**src/rtl/mem_arbiter.sv**
```systemverilog
// mem_arbiter: arbitrates a single-port unified memory between the CPU and a DMA/loader port.
// Define ARB_STARVE_GUARD_EN to force a DMA grant after MAX_CPU_STREAK consecutive CPU wins.
module mem_arbiter #(
    parameter int MAX_CPU_STREAK = 4
) (
    input  logic        clk,
    input  logic        reset_n,
    input  logic        cpu_req,
    input  logic        cpu_we,
    input  logic [15:0] cpu_addr,
    input  logic [15:0] cpu_wdata,
    output logic        cpu_gnt,
    output logic        cpu_rvalid,
    input  logic        dma_req,
    input  logic        dma_we,
    input  logic [15:0] dma_addr,
    input  logic [15:0] dma_wdata,
    input  logic        dma_lock,
    output logic        dma_gnt,
    output logic        dma_rvalid,
    output logic [15:0] rdata,
    output logic        mem_en,
    output logic        mem_we,
    output logic [15:0] mem_addr,
    output logic [15:0] mem_wdata,
    input  logic [15:0] mem_rdata,
    output logic [1:0]  owner
);
    typedef enum logic [1:0] {S_IDLE, S_CPU, S_DMA, S_DMA_LOCK} state_t;

    state_t state_q, state_d;
    logic   cpu_rvalid_q, dma_rvalid_q;
    logic   guard_fire, dma_win, cpu_win;

`ifdef ARB_STARVE_GUARD_EN
    localparam logic [3:0] STREAK_MAX = 4'(MAX_CPU_STREAK);
    logic [3:0] streak_q, streak_d;

    // Counts CPU wins over a waiting DMA; any cycle without a waiting DMA restarts it.
    always_comb
        streak_d = (cpu_win && dma_req) ? ((streak_q == STREAK_MAX) ? STREAK_MAX : streak_q + 4'd1) : 4'd0;

    always_ff @(posedge clk or negedge reset_n)
        if (!reset_n) streak_q <= 4'd0;
        else          streak_q <= streak_d;

    assign guard_fire = (streak_q == STREAK_MAX);
`else
    assign guard_fire = 1'b0;
`endif

    assign dma_win = dma_req && ((state_q == S_DMA_LOCK) || !cpu_req || guard_fire);
    assign cpu_win = cpu_req && !dma_win;

    always_comb begin
        state_d = S_IDLE;
        if (dma_win)      state_d = dma_lock ? S_DMA_LOCK : S_DMA;
        else if (cpu_win) state_d = S_CPU;
    end

    always_ff @(posedge clk or negedge reset_n) begin
        if (!reset_n) begin
            state_q      <= S_IDLE;
            cpu_rvalid_q <= 1'b0;
            dma_rvalid_q <= 1'b0;
        end else begin
            state_q      <= state_d;
            cpu_rvalid_q <= cpu_win && !cpu_we;
            dma_rvalid_q <= dma_win && !dma_we;
        end
    end

    always_comb begin
        cpu_gnt   = cpu_win;
        dma_gnt   = dma_win;
        owner     = {dma_win, cpu_win};
        mem_en    = cpu_win || dma_win;
        mem_we    = dma_win ? dma_we    : (cpu_win ? cpu_we    : 1'b0);
        mem_addr  = dma_win ? dma_addr  : (cpu_win ? cpu_addr  : 16'h0000);
        mem_wdata = dma_win ? dma_wdata : (cpu_win ? cpu_wdata : 16'h0000);
    end

    assign cpu_rvalid = cpu_rvalid_q;
    assign dma_rvalid = dma_rvalid_q;
    assign rdata      = mem_rdata;
endmodule

```
**config.mk**
```make
export PLATFORM = asap7
export DESIGN_NAME = mem_arbiter
export DESIGN_NICKNAME = d
export VERILOG_FILES = /design/src/rtl/mem_arbiter.sv
export SDC_FILE = /design/constraint.sdc
export NUM_CORES = 1
export LEC_CHECK = 0
export BUFFER_PORTS_ARGS = -buffer_cell BUFx2_ASAP7_75t_R
export CORE_MARGIN = 1.5
export CORE_UTILIZATION = 27
export CORNER = BC
export CTS_BUF_LIST = BUFx8_ASAP7_75t_R
export CTS_CLUSTER_DIAMETER = 50
export DETAILED_ROUTE_END_ITERATION = 8
export PLACE_DENSITY = 0.91
export REMOVE_ABC_BUFFERS = 1
export SLEW_MARGIN = 15
export SYNTH_ARGS = -nofsm -noshare
export SYNTH_HDL_FRONTEND = slang
export SYNTH_SLANG_ARGS = --single-unit
export TNS_END_PERCENT = 5
```
**constraint.sdc**
```tcl
# times in ps, capacitances in fF
create_clock -name clk -period 160 [get_ports clk]
set_input_delay 0 -clock clk [delete_from_list [all_inputs] [get_ports clk]]
set_output_delay 0 -clock clk [all_outputs]
set_load 5 [all_outputs]
```
==> impl_metrics.py, run 1 <==
metrics = {
    "worst_setup_path": {
        "cp.required_ps": 160,
        "crit_path_max_incr_delay_ps": 43,
        "crit_slowest_cell": "DFFASRHQNx1",
        "arrival_ps": 169,
        "setup.worst_path.class": "register to output pin",
        "r2r_start": "state_q[1]",
        "worstPathCellList": "OR3x2 > BUFx12f > AO32x1 > BUFx3",
        "reg2reg_slack_ps": 13,
        "crit_path_start_kind": "register",
        "r2r_cells": 5,
        "worstPathMaxFanout": 18,
        "end_kind": "output pin",
        "worst_r2r_endpoint": "state_q[0]",
    },
    "detailed_routing": {
        "ant_nets": 0,
        "firstDrtPassIters": 4,
        "wl_m2_um": 123,
        "drc": 0,
        "wl_per_cell_um": 2.37,
        "wl_m4_um": 127,
        "drt-total-wl_um": 533,
        "initialDrtViolationCount": 16,
        "via_per_inst": 6.32,
        "dr_wl_m3_um": 201,
        "vias": 1421,
    },
    "synthesis": {
        "synth_xor_area_share_pct": 0,
        "synth_area_um2": 8.75,
        "yosysWarnings": 1,
        "synth_largest_area_cell": "AO32x1",
        "yosysMostFrequentCell": "AO32x1",
        "synth_top_area_share_pct": 42.7,
        "ys_types": 15,
        "synth.cells.most_frequent": "AO32x1, BUFx2, DFFASRHQNx1, INVx1, BUFx6f",
        "avgSynthCellArea_um2": 0.111,
        "synth_comb_area_leader": "compound AO/OA/AOI/OAI gates",
        "synth_seq_cells": 4,
        "synth_ff_type": "DFFASRHQNx1",
        "synth.top_cells.by_area": "AO32x1, BUFx2, DFFASRHQNx1",
        "synth-adder-area-share_pct": 0,
        "yosys.area_share.simple_pct": 6.50,
        "synthCells": 79,
        "synthArstFlopShare_pct": 100,
        "seq_area_frac_synth_pct": 17.3,
        "synth_compound_area_share_pct": 47.0,
    },
    "sta": {
        "setup_violations": 35,
        "rsz0062_at_grt": "true",
        "finalSetupTns_ps": -253,
        "final.period_utilization_pct": 106,
        "finalHoldViolCount": 0,
        "slew_viol_final": 0,
        "finalCriticalPeriod_ps": 169,
        "clock_skew_ps": 0.349,
        "worst_slew_pin_slew_ps": 65.8,
        "maxSlewHeadroom_pct": 79.4,
        "worst_slack_ps": -9.35,
        "max_freq_ghz": 5.90,
    },
    "floorplanning": {
        "fp.dieH_um": 8.69,
        "initial_core_util_pct": 28.6,
        "pin_count": 143,
        "fp.dieW_um": 8.69,
        "die_area_um2": 75.6,
        "rows": 20,
        "core-area_um2": 30.6,
    },
    "final_layout": {
        "fin_nets": 274,
        "area_growth_syn_to_layout_pct": 114,
        "antenna_cells": 0,
        "multi_input_area_um2": 4.77,
        "num-fill-cells": 168,
        "drive_gt1_share_pct": 74.1,
        "ff_latch_area_um2": 1.52,
    },
    "status": {
        "outcome": "finished, violations left",
        "violations": "setup timing",
    },
    "global_routing": {
        "grt_overflow": 0,
        "grtUsageTotal_pct": 7.89,
        "grt_pass1_wl_um": 745,
        "grt_pass1_vias": 1415,
        "grt_start_max_net_pins": 38,
    },
    "min_path": {
        "holdCritStartpoint": "mem_rdata[5]",
        "hold_path.class": "primary input to output pin",
        "hold_depth": 0,
        "min_to": "rdata[5]",
    },
    "power_and_ir_drop": {
        "ir_drop_uv": 10500,
        "total_power_mw": 0.339,
        "power-per-cell-area_nw_per_um2": 18100,
        "p_leak_nw": 10.8,
    },
    "clock_tree": {
        "cts.sinks": 4,
        "cts_max_level": 1,
        "cts_tree": "done",
        "clockBufferDepth": 2,
        "root_buffer": "BUFx8",
        "cts_buffers": 3,
        "clk_pin_slew_worst_paths_ps": 7,
        "clk_latency_ps": 31,
    },
    "flow_run": {
        "cap_viol_max_count": 0,
    },
    "placed_design": {
        "portBuffers": 110,
        "dpl.hpwl_um": 405,
        "pre_cts_ws_ps": 2.65,
        "place_congestion": 0.547,
    },
}
-- logic make-up (layout without fill, tap and decap cells) --
| kind of cell | Yosys count | after routing |
|---|---|---|
| other | 1 | 4 |
| flip-flops | 4 | 4 |
| AO/OA/AOI/OAI | 35 | 35 |
| buffers and inverters | 33 | 136 |
| AND/OR/NAND/NOR | 6 | 6 |
-- per-stage QoR --
stage | cells | util [%] | hold slack (ps) | instance area, um2
floorplan | 54 | - | -16.9 | 6.60
global placement | 207 | 52.6 | -2.29 | 16.1
detailed placement | 207 | 52.6 | -1.61 | 16.1
CTS | 223 | 60.0 | 0.0118 | 18.4
global route | 225 | 61.2 | 0.123 | 18.7
finish | 225 | 61.2 | 0.103 | 18.7
-- where the power goes --
part           total, mW  internal [mW]  switching, mW
logic              0.203          0.102          0.101
clock network      0.104         0.0842         0.0193
registers         0.0315         0.0302        0.00133
-- how the worst max path moves through the flow --
| stage | start | slack (ps) | to | cells past startpoint |
|---|---|---|---|---|
| final | state_q[0] | -9 | mem_wdata[2] | 4 |
| after global routing | state_q[1] | -12 | mem_wdata[2] | 4 |
| after CTS | state_q[0] | -10 | mem_addr[8] | 4 |
| after detailed placement | state_q[0] | 3 | mem_addr[8] | 4 |
| after global placement | state_q[0] | 5 | mem_addr[8] | 4 |
| after floorplan | state_q[0] | 8 | mem_addr[8] | 3 |
-- state kept, by name (all words and copies together), names as in the netlist --
name and cells:
cpu_rvalid 1, state_q 2, dma_rvalid 1
-- placed cells by master, fill, tap and decap left out, drive strengths merged --
cell	n
BUF	131
AO32	33
INV	5
DFFASRHQN	4
TIEHI	4
AND3	2
AND2	2
OAI21	1
OR3	1
OR2	1
AO22	1
-- area by class of cell --
| type | count | share of cell area [%] |
|---|---|---|
| flip-flops and latches | 4 | 8.09 |
| tie cells | 4 | 0.934 |
| multi-input cells | 41 | 25.4 |
| clock buffers | 3 | 2.80 |
| inverters | 5 | 1.25 |
| well taps | 40 | 6.23 |
| repair buffers | 128 | 55.3 |
-- routing by layer --
layer,track usage [%],up-vias,part of all wire (%)
M1,-,516,-
M2,11.4,630,23
M3,12.5,178,38
M4,9.27,73,24
M5,4.82,22,11
M6,3.26,2,3.9
M7,0,-,0
-- critical path, delay by kind of cell, from the launching register on --
| kind | cells | cell delay, ps |
|---|---|---|
| simple gates | 1 | 33 |
| buf+inv | 2 | 35 |
| flops | 1 | 43 |
| compound gates | 1 | 24 |
-- what timing repair did --
item	in CTS	in global routing
hold buffers	13	0
endpoints found under the setup margin	37	37
cloned	0	1
setup buffers	0	1
resized for setup	40	8
pin swaps	28	10
endpoints found under the hold margin	8	0
Power figures use the tool's default switching activity.
==> run 2: changes to the inputs <==
ABC_AREA = 1   (was unset)
CORE_UTILIZATION = 37   (was 27)
PLACE_DENSITY = 0.92   (was 0.91)
==> impl_metrics.py, run 2 <==
metrics = {
    "power_and_ir_drop": {
        "p_leak_nw": 18.0,
        "p_comb_share_pct": 67.7,
        "power.share.clock_pct": 24.6,
        "p_sw_mw": 0.171,
        "p_seq_share_pct": 7.8,
        "power-per-cell-area_nw_per_um2": 14800,
        "internal-power_mw": 0.240,
        "switching_share_pct": 41.6,
        "ir_drop_uv": 7080,
        "total_power_mw": 0.411,
    },
    "global_routing": {
        "grt_pass1_vias": 1726,
        "grt_pass1_wl_um": 836,
        "grt_start_max_net_pins": 19,
        "grtUsageTotal_pct": 7.34,
        "grt_overflow": 0,
    },
    "worst_setup_path": {
        "setup.worst_path.class": "register to output pin",
        "end_kind": "output pin",
        "arrival_ps": 172,
        "crit_path_start_kind": "register",
        "worstPathMaxFanout": 9,
        "cp.required_ps": 160,
    },
    "synthesis": {
        "yosysMostFrequentCell": "NAND2x1",
        "synthCells": 148,
        "avgSynthCellArea_um2": 0.108,
        "seq_area_frac_synth_pct": 9.46,
        "ys_types": 13,
        "synth_top_area_share_pct": 36.6,
        "synth.cells.most_frequent": "NAND2x1, NAND3x1, BUFx2, INVx1, BUFx3",
        "yosysWarnings": 1,
        "synth_ff_type": "DFFASRHQNx1",
        "synth_seq_cells": 4,
        "synth_largest_area_cell": "NAND2x1",
        "synthArstFlopShare_pct": 100,
        "synth.top_cells.by_area": "NAND2x1, NAND3x1, BUFx2",
        "synth_area_um2": 16.0,
    },
    "final_layout": {
        "antenna_cells": 0,
        "drive_gt1_share_pct": 54.8,
        "layout_common_cells": "BUFx2, NAND2x1, BUFx3, NAND3x1, BUFx6f",
        "layout_commonest_cell": "BUFx2",
        "final_cells": 307,
        "fin_nets": 350,
        "top_register": "state_q",
        "area_growth_syn_to_layout_pct": 72.7,
        "largest_reg_flops": 2,
    },
    "floorplanning": {
        "core-area_um2": 40.6,
        "pin_count": 143,
        "rows": 23,
        "fp.dieH_um": 9.58,
        "die_area_um2": 91.8,
        "initial_core_util_pct": 39.5,
        "fp.dieW_um": 9.58,
    },
    "placed_design": {
        "dp.cells": 284,
        "place_congestion": 0.504,
        "portBuffers": 110,
        "dpl.hpwl_um": 476,
    },
    "detailed_routing": {
        "initialDrtViolationCount": 5,
        "drt-total-wl_um": 605,
        "vias": 1655,
        "via_per_inst": 5.39,
        "ant_nets": 0,
        "drc": 0,
        "firstDrtPassIters": 2,
        "wl_per_cell_um": 1.97,
    },
    "clock_tree": {
        "cts.sinks": 4,
        "root_buffer": "BUFx8",
        "cts_tree": "done",
        "clk_latency_ps": 30,
        "clk_pin_slew_worst_paths_ps": 6,
        "cts_max_level": 1,
        "cts_buffers": 3,
        "clockBufferDepth": 2,
    },
    "sta": {
        "rsz0062_at_grt": "true",
        "setup_violations": 35,
        "clock_skew_ps": 0.307,
        "finalCriticalPeriod_ps": 172,
        "worst_slew_pin_slew_ps": 56.3,
        "worst_slack_ps": -12.0,
        "maxSlewHeadroom_pct": 82.4,
        "final.period_utilization_pct": 108,
        "slew_viol_final": 0,
        "finalHoldViolCount": 0,
        "holdWs_ps": 0.160,
        "max_freq_ghz": 5.81,
    },
    "status": {
        "outcome": "finished, violations left",
        "violations": "setup timing",
    },
    "flow_run": {
        "cap_viol_max_count": 0,
    },
    "min_path": {
        "hold_path.class": "primary input to output pin",
    },
}
## run 2: cell types whose count changed after synthesis, moves of 2 or more
| cell | change |
|---|---|
| AO32x1 | -32 |
| INVx1 | +2 |
| NAND2x1 | +67 |
| BUFx6f | -2 |
| AND3x1 | -2 |
| BUFx3 | +4 |
| NAND3x1 | +33 |
| NOR2x1 | +3 |
## run 2: cell families (layout without fill, tap and decap cells)
logic type | Yosys count | count (layout) | share of synthesized area [%]
DFF | 4 | 4 | 9.46
and+or+nand+nor | 105 | 105 | 72.3
buffers and inverters | 35 | 145 | 15.7
other | 1 | 4 | 0.273
AOI/OAI and AO/OA | 3 | 3 | 2.18
## run 2: layout make-up
type / count / area (um2)
Fill cell: 225 / 12.9
Multi-Input combinational cell: 108 / 12.1
Timing Repair Buffer: 136 / 11.8
Sequential cell: 4 / 1.52
Tap cell: 46 / 1.34
Clock buffer: 3 / 0.525
Inverter: 6 / 0.262
Tie cell: 4 / 0.175
## run 2: critical path, stage by stage (launching register included)
cell and delay, ps:
DFFASRHQNx1 45, NOR2x1 14, AOI21x1 12, BUFx6f 17, BUFx6f 17, NAND2x1 8
NAND2x1 8, BUFx3 18
## run 2: path summary, 6_finish.rpt
path	startpoint	endpoint	slack [ps]	depth (start not counted)
max	state_q[1]	mem_addr[7]	-12	7
min	mem_rdata[0]	rdata[0]	0.2	0
max reg2reg	state_q[1]	cpu_rvalid	21	6
min reg2reg	state_q[0]	state_q[0]	82	4
max in group asynchronous	reset_n	dma_rvalid	137	5
min in group asynchronous	reset_n	state_q[0]	12	5
## run 2: power by group through the flow
stage                     combinational [mW]  clock, mW  sequential (mW)
after floorplan                        0.133          0           0.0320
after global placement                 0.231          0           0.0320
after detailed placement               0.233          0           0.0321
after CTS                              0.262      0.102           0.0318
after global routing                   0.288      0.104           0.0320
final                                  0.278      0.101           0.0319
## run 2: stage by stage
step / util (%) / setup slack [ps] / area [um2] / TNS, ps
final: 68.2 / -12.0 / 27.7 / -349
after global routing: 68.2 / -16.9 / 27.7 / -513
after CTS: 65.3 / -8.08 / 26.5 / -212
after detailed placement: 59.0 / 14.7 / 24.0 / 0
after global placement: 59.0 / 17.1 / 24.0 / 0
after floorplan: - / -122 / 13.9 / -2608
## run 2: what timing repair did
item                                    4_1_cts  5_1_grt
endpoints found under the setup margin       35       35
pin swaps                                     2       13
resized for setup                            45       16
hold buffers                                 10        0
endpoints found under the hold margin         7        0
setup buffers                                 2        1
cloned                                        3        4
## run 2: layer usage
metal | global-route usage [%] | wire (um) | up-vias
M1 | - | - | 666
M2 | 12.8 | 183 | 772
M3 | 14.0 | 260 | 129
M4 | 4.62 | 85 | 70
M5 | 3.99 | 63 | 18
M6 | 1.34 | 12 | 0
M7 | 0 | 0 | -
==> run 3: changes to the inputs <==
CORE_UTILIZATION = 34   (was 37)
PLACE_DENSITY = 0.89   (was 0.92)
clock period = 140 ps   (was 160 ps; I/O delays follow)
==> impl_metrics.py, run 3 (same netlist as run 2, synthesis figures left out) <==
metrics = {
    "status": {
        "outcome": "finished, violations left",
        "violations": "setup timing",
    },
    "global_routing": {
        "grt_pass1_vias": 1728,
        "grt_overflow": 0,
        "grt_pass1_wl_um": 885,
        "grt_start_max_net_pins": 20,
        "grtUsageTotal_pct": 7.24,
    },
    "clock_tree": {
        "cts_buffers": 3,
        "clk_latency_ps": 31,
        "cts.sinks": 4,
        "clockBufferDepth": 2,
        "clk_pin_slew_worst_paths_ps": 7,
        "root_buffer": "BUFx8",
        "cts_tree": "done",
        "cts_max_level": 1,
    },
    "floorplanning": {
        "die_area_um2": 97.3,
        "initial_core_util_pct": 36.3,
        "rows": 24,
        "core-area_um2": 44.1,
        "pin_count": 143,
        "fp.dieH_um": 9.86,
        "fp.dieW_um": 9.86,
    },
    "worst_setup_path": {
        "worstPathMaxFanout": 7,
        "arrival_ps": 171,
        "crit_path_start_kind": "register",
        "cp.required_ps": 140,
        "end_kind": "output pin",
        "setup.worst_path.class": "register to output pin",
    },
    "final_layout": {
        "largest_reg_flops": 2,
        "design_area_um2": 27.3,
        "area_growth_syn_to_layout_pct": 70.2,
        "final_cells": 308,
        "top_register": "state_q",
        "fin_nets": 349,
        "layout_commonest_cell": "BUFx2",
        "layout_common_cells": "BUFx2, NAND2x1, BUFx3, NAND3x1, BUFx6f",
        "num-fill-cells": 253,
        "antenna_cells": 0,
        "drive_gt1_share_pct": 53.8,
    },
    "detailed_routing": {
        "firstDrtPassIters": 3,
        "via_per_inst": 5.46,
        "drt-total-wl_um": 597,
        "drc": 0,
        "wl_m4_um": 105,
        "vias": 1681,
        "wl_per_cell_um": 1.94,
        "wl_m2_um": 183,
        "initialDrtViolationCount": 11,
        "top_layer": "M6",
        "dr_wl_m3_um": 237,
        "ant_nets": 0,
    },
    "min_path": {
        "hold_path.class": "primary input to output pin",
    },
    "sta": {
        "clock_skew_ps": 0.177,
        "max_freq_ghz": 5.85,
        "holdWs_ps": 0.168,
        "rsz0062_at_grt": "true",
        "final.period_utilization_pct": 122,
        "finalHoldViolCount": 0,
        "finalCriticalPeriod_ps": 171,
        "maxSlewHeadroom_pct": 86.4,
        "worst_slew_pin_slew_ps": 43.7,
        "worst_slack_ps": -31.0,
        "slew_viol_final": 0,
        "setup_violations": 37,
        "finalSetupTns_ps": -1056,
    },
    "placed_design": {
        "portBuffers": 110,
        "place_congestion": 0.508,
        "dpl.hpwl_um": 477,
        "dp.cells": 289,
        "dpl_cell_area_um2": 24.5,
    },
    "power_and_ir_drop": {
        "total_power_mw": 0.463,
        "ir_drop_uv": 6120,
        "p_leak_nw": 17.5,
        "power-per-cell-area_nw_per_um2": 17000,
    },
    "flow_run": {
        "cap_viol_max_count": 0,
    },
}
## run 3: cell types whose count changed in the layout (fill, tap and decap cells not counted)
| cell | delta |
|---|---|
| BUFx12f | -3 |
| NAND2x1 | +2 |
| BUFx3 | -1 |
| BUFx4f | -1 |
| BUFx6f | +3 |
| NAND2x2 | -2 |
| BUFx10 | +1 |
## run 3: layout make-up
cell class | count | area (um2) | share of cell area, %
Sequential cell | 4 | 1.52 | 5.56
Timing Repair Buffer | 135 | 11.4 | 42.0
Tie cell | 4 | 0.175 | 0.642
Tap cell | 48 | 1.40 | 5.13
Clock buffer | 3 | 0.525 | 1.93
Inverter | 6 | 0.262 | 0.963
Multi-Input combinational cell | 108 | 11.9 | 43.8
## run 3: routing by layer
metal	vias to the layer above	GRT usage [%]
M1	664	-
M3	145	13.0
M4	70	6.04
M7	-	0
M6	0	1.12
M2	788	12.1
M5	14	4.16
## run 3: final timing paths
kind                         startpoint           end  slack, ps  cells after the start
min in group asynchronous       reset_n    cpu_rvalid         10                      5
max reg2reg                  state_q[1]    cpu_rvalid          2                      6
min                        mem_rdata[0]      rdata[0]        0.2                      0
max                          state_q[1]  mem_addr[12]        -31                      7
max in group asynchronous       reset_n    state_q[1]        119                      5
min reg2reg                  state_q[0]    state_q[0]         80                      4
## run 3: critical path, cell delays in order (launching register included)
cell and delay, ps:
DFFASRHQNx1 45, NOR2x1 13, AOI21x1 11, BUFx6f 18, BUFx6f 16, NAND2x1 8, NAND2x1 8, BUFx3 17
## run 3: where the power goes
part / internal [mW] / leakage, nW / switching (mW)
Clock: 0.0962 / 0.457 / 0.0215
Sequential: 0.0345 / 0.448 / 0.00198
Combinational: 0.137 / 16.6 / 0.171
## run 3: stage by stage
stage / utilization (%) / worst slack (ps)
CTS: 61.7 / -30.3
global placement: 55.6 / 1.86
detailed placement: 55.6 / -1.87
finish: 61.8 / -31.0
floorplan: - / -142
global route: 61.8 / -35.4
## run 3: what timing repair did
action,CTS,global route
hold endpoints to repair,7,0
pin swaps,1,0
setup buffers,1,0
endpoints found under the setup margin,37,38
gates cloned,4,0
hold buffers,11,0
gates resized for setup,47,1
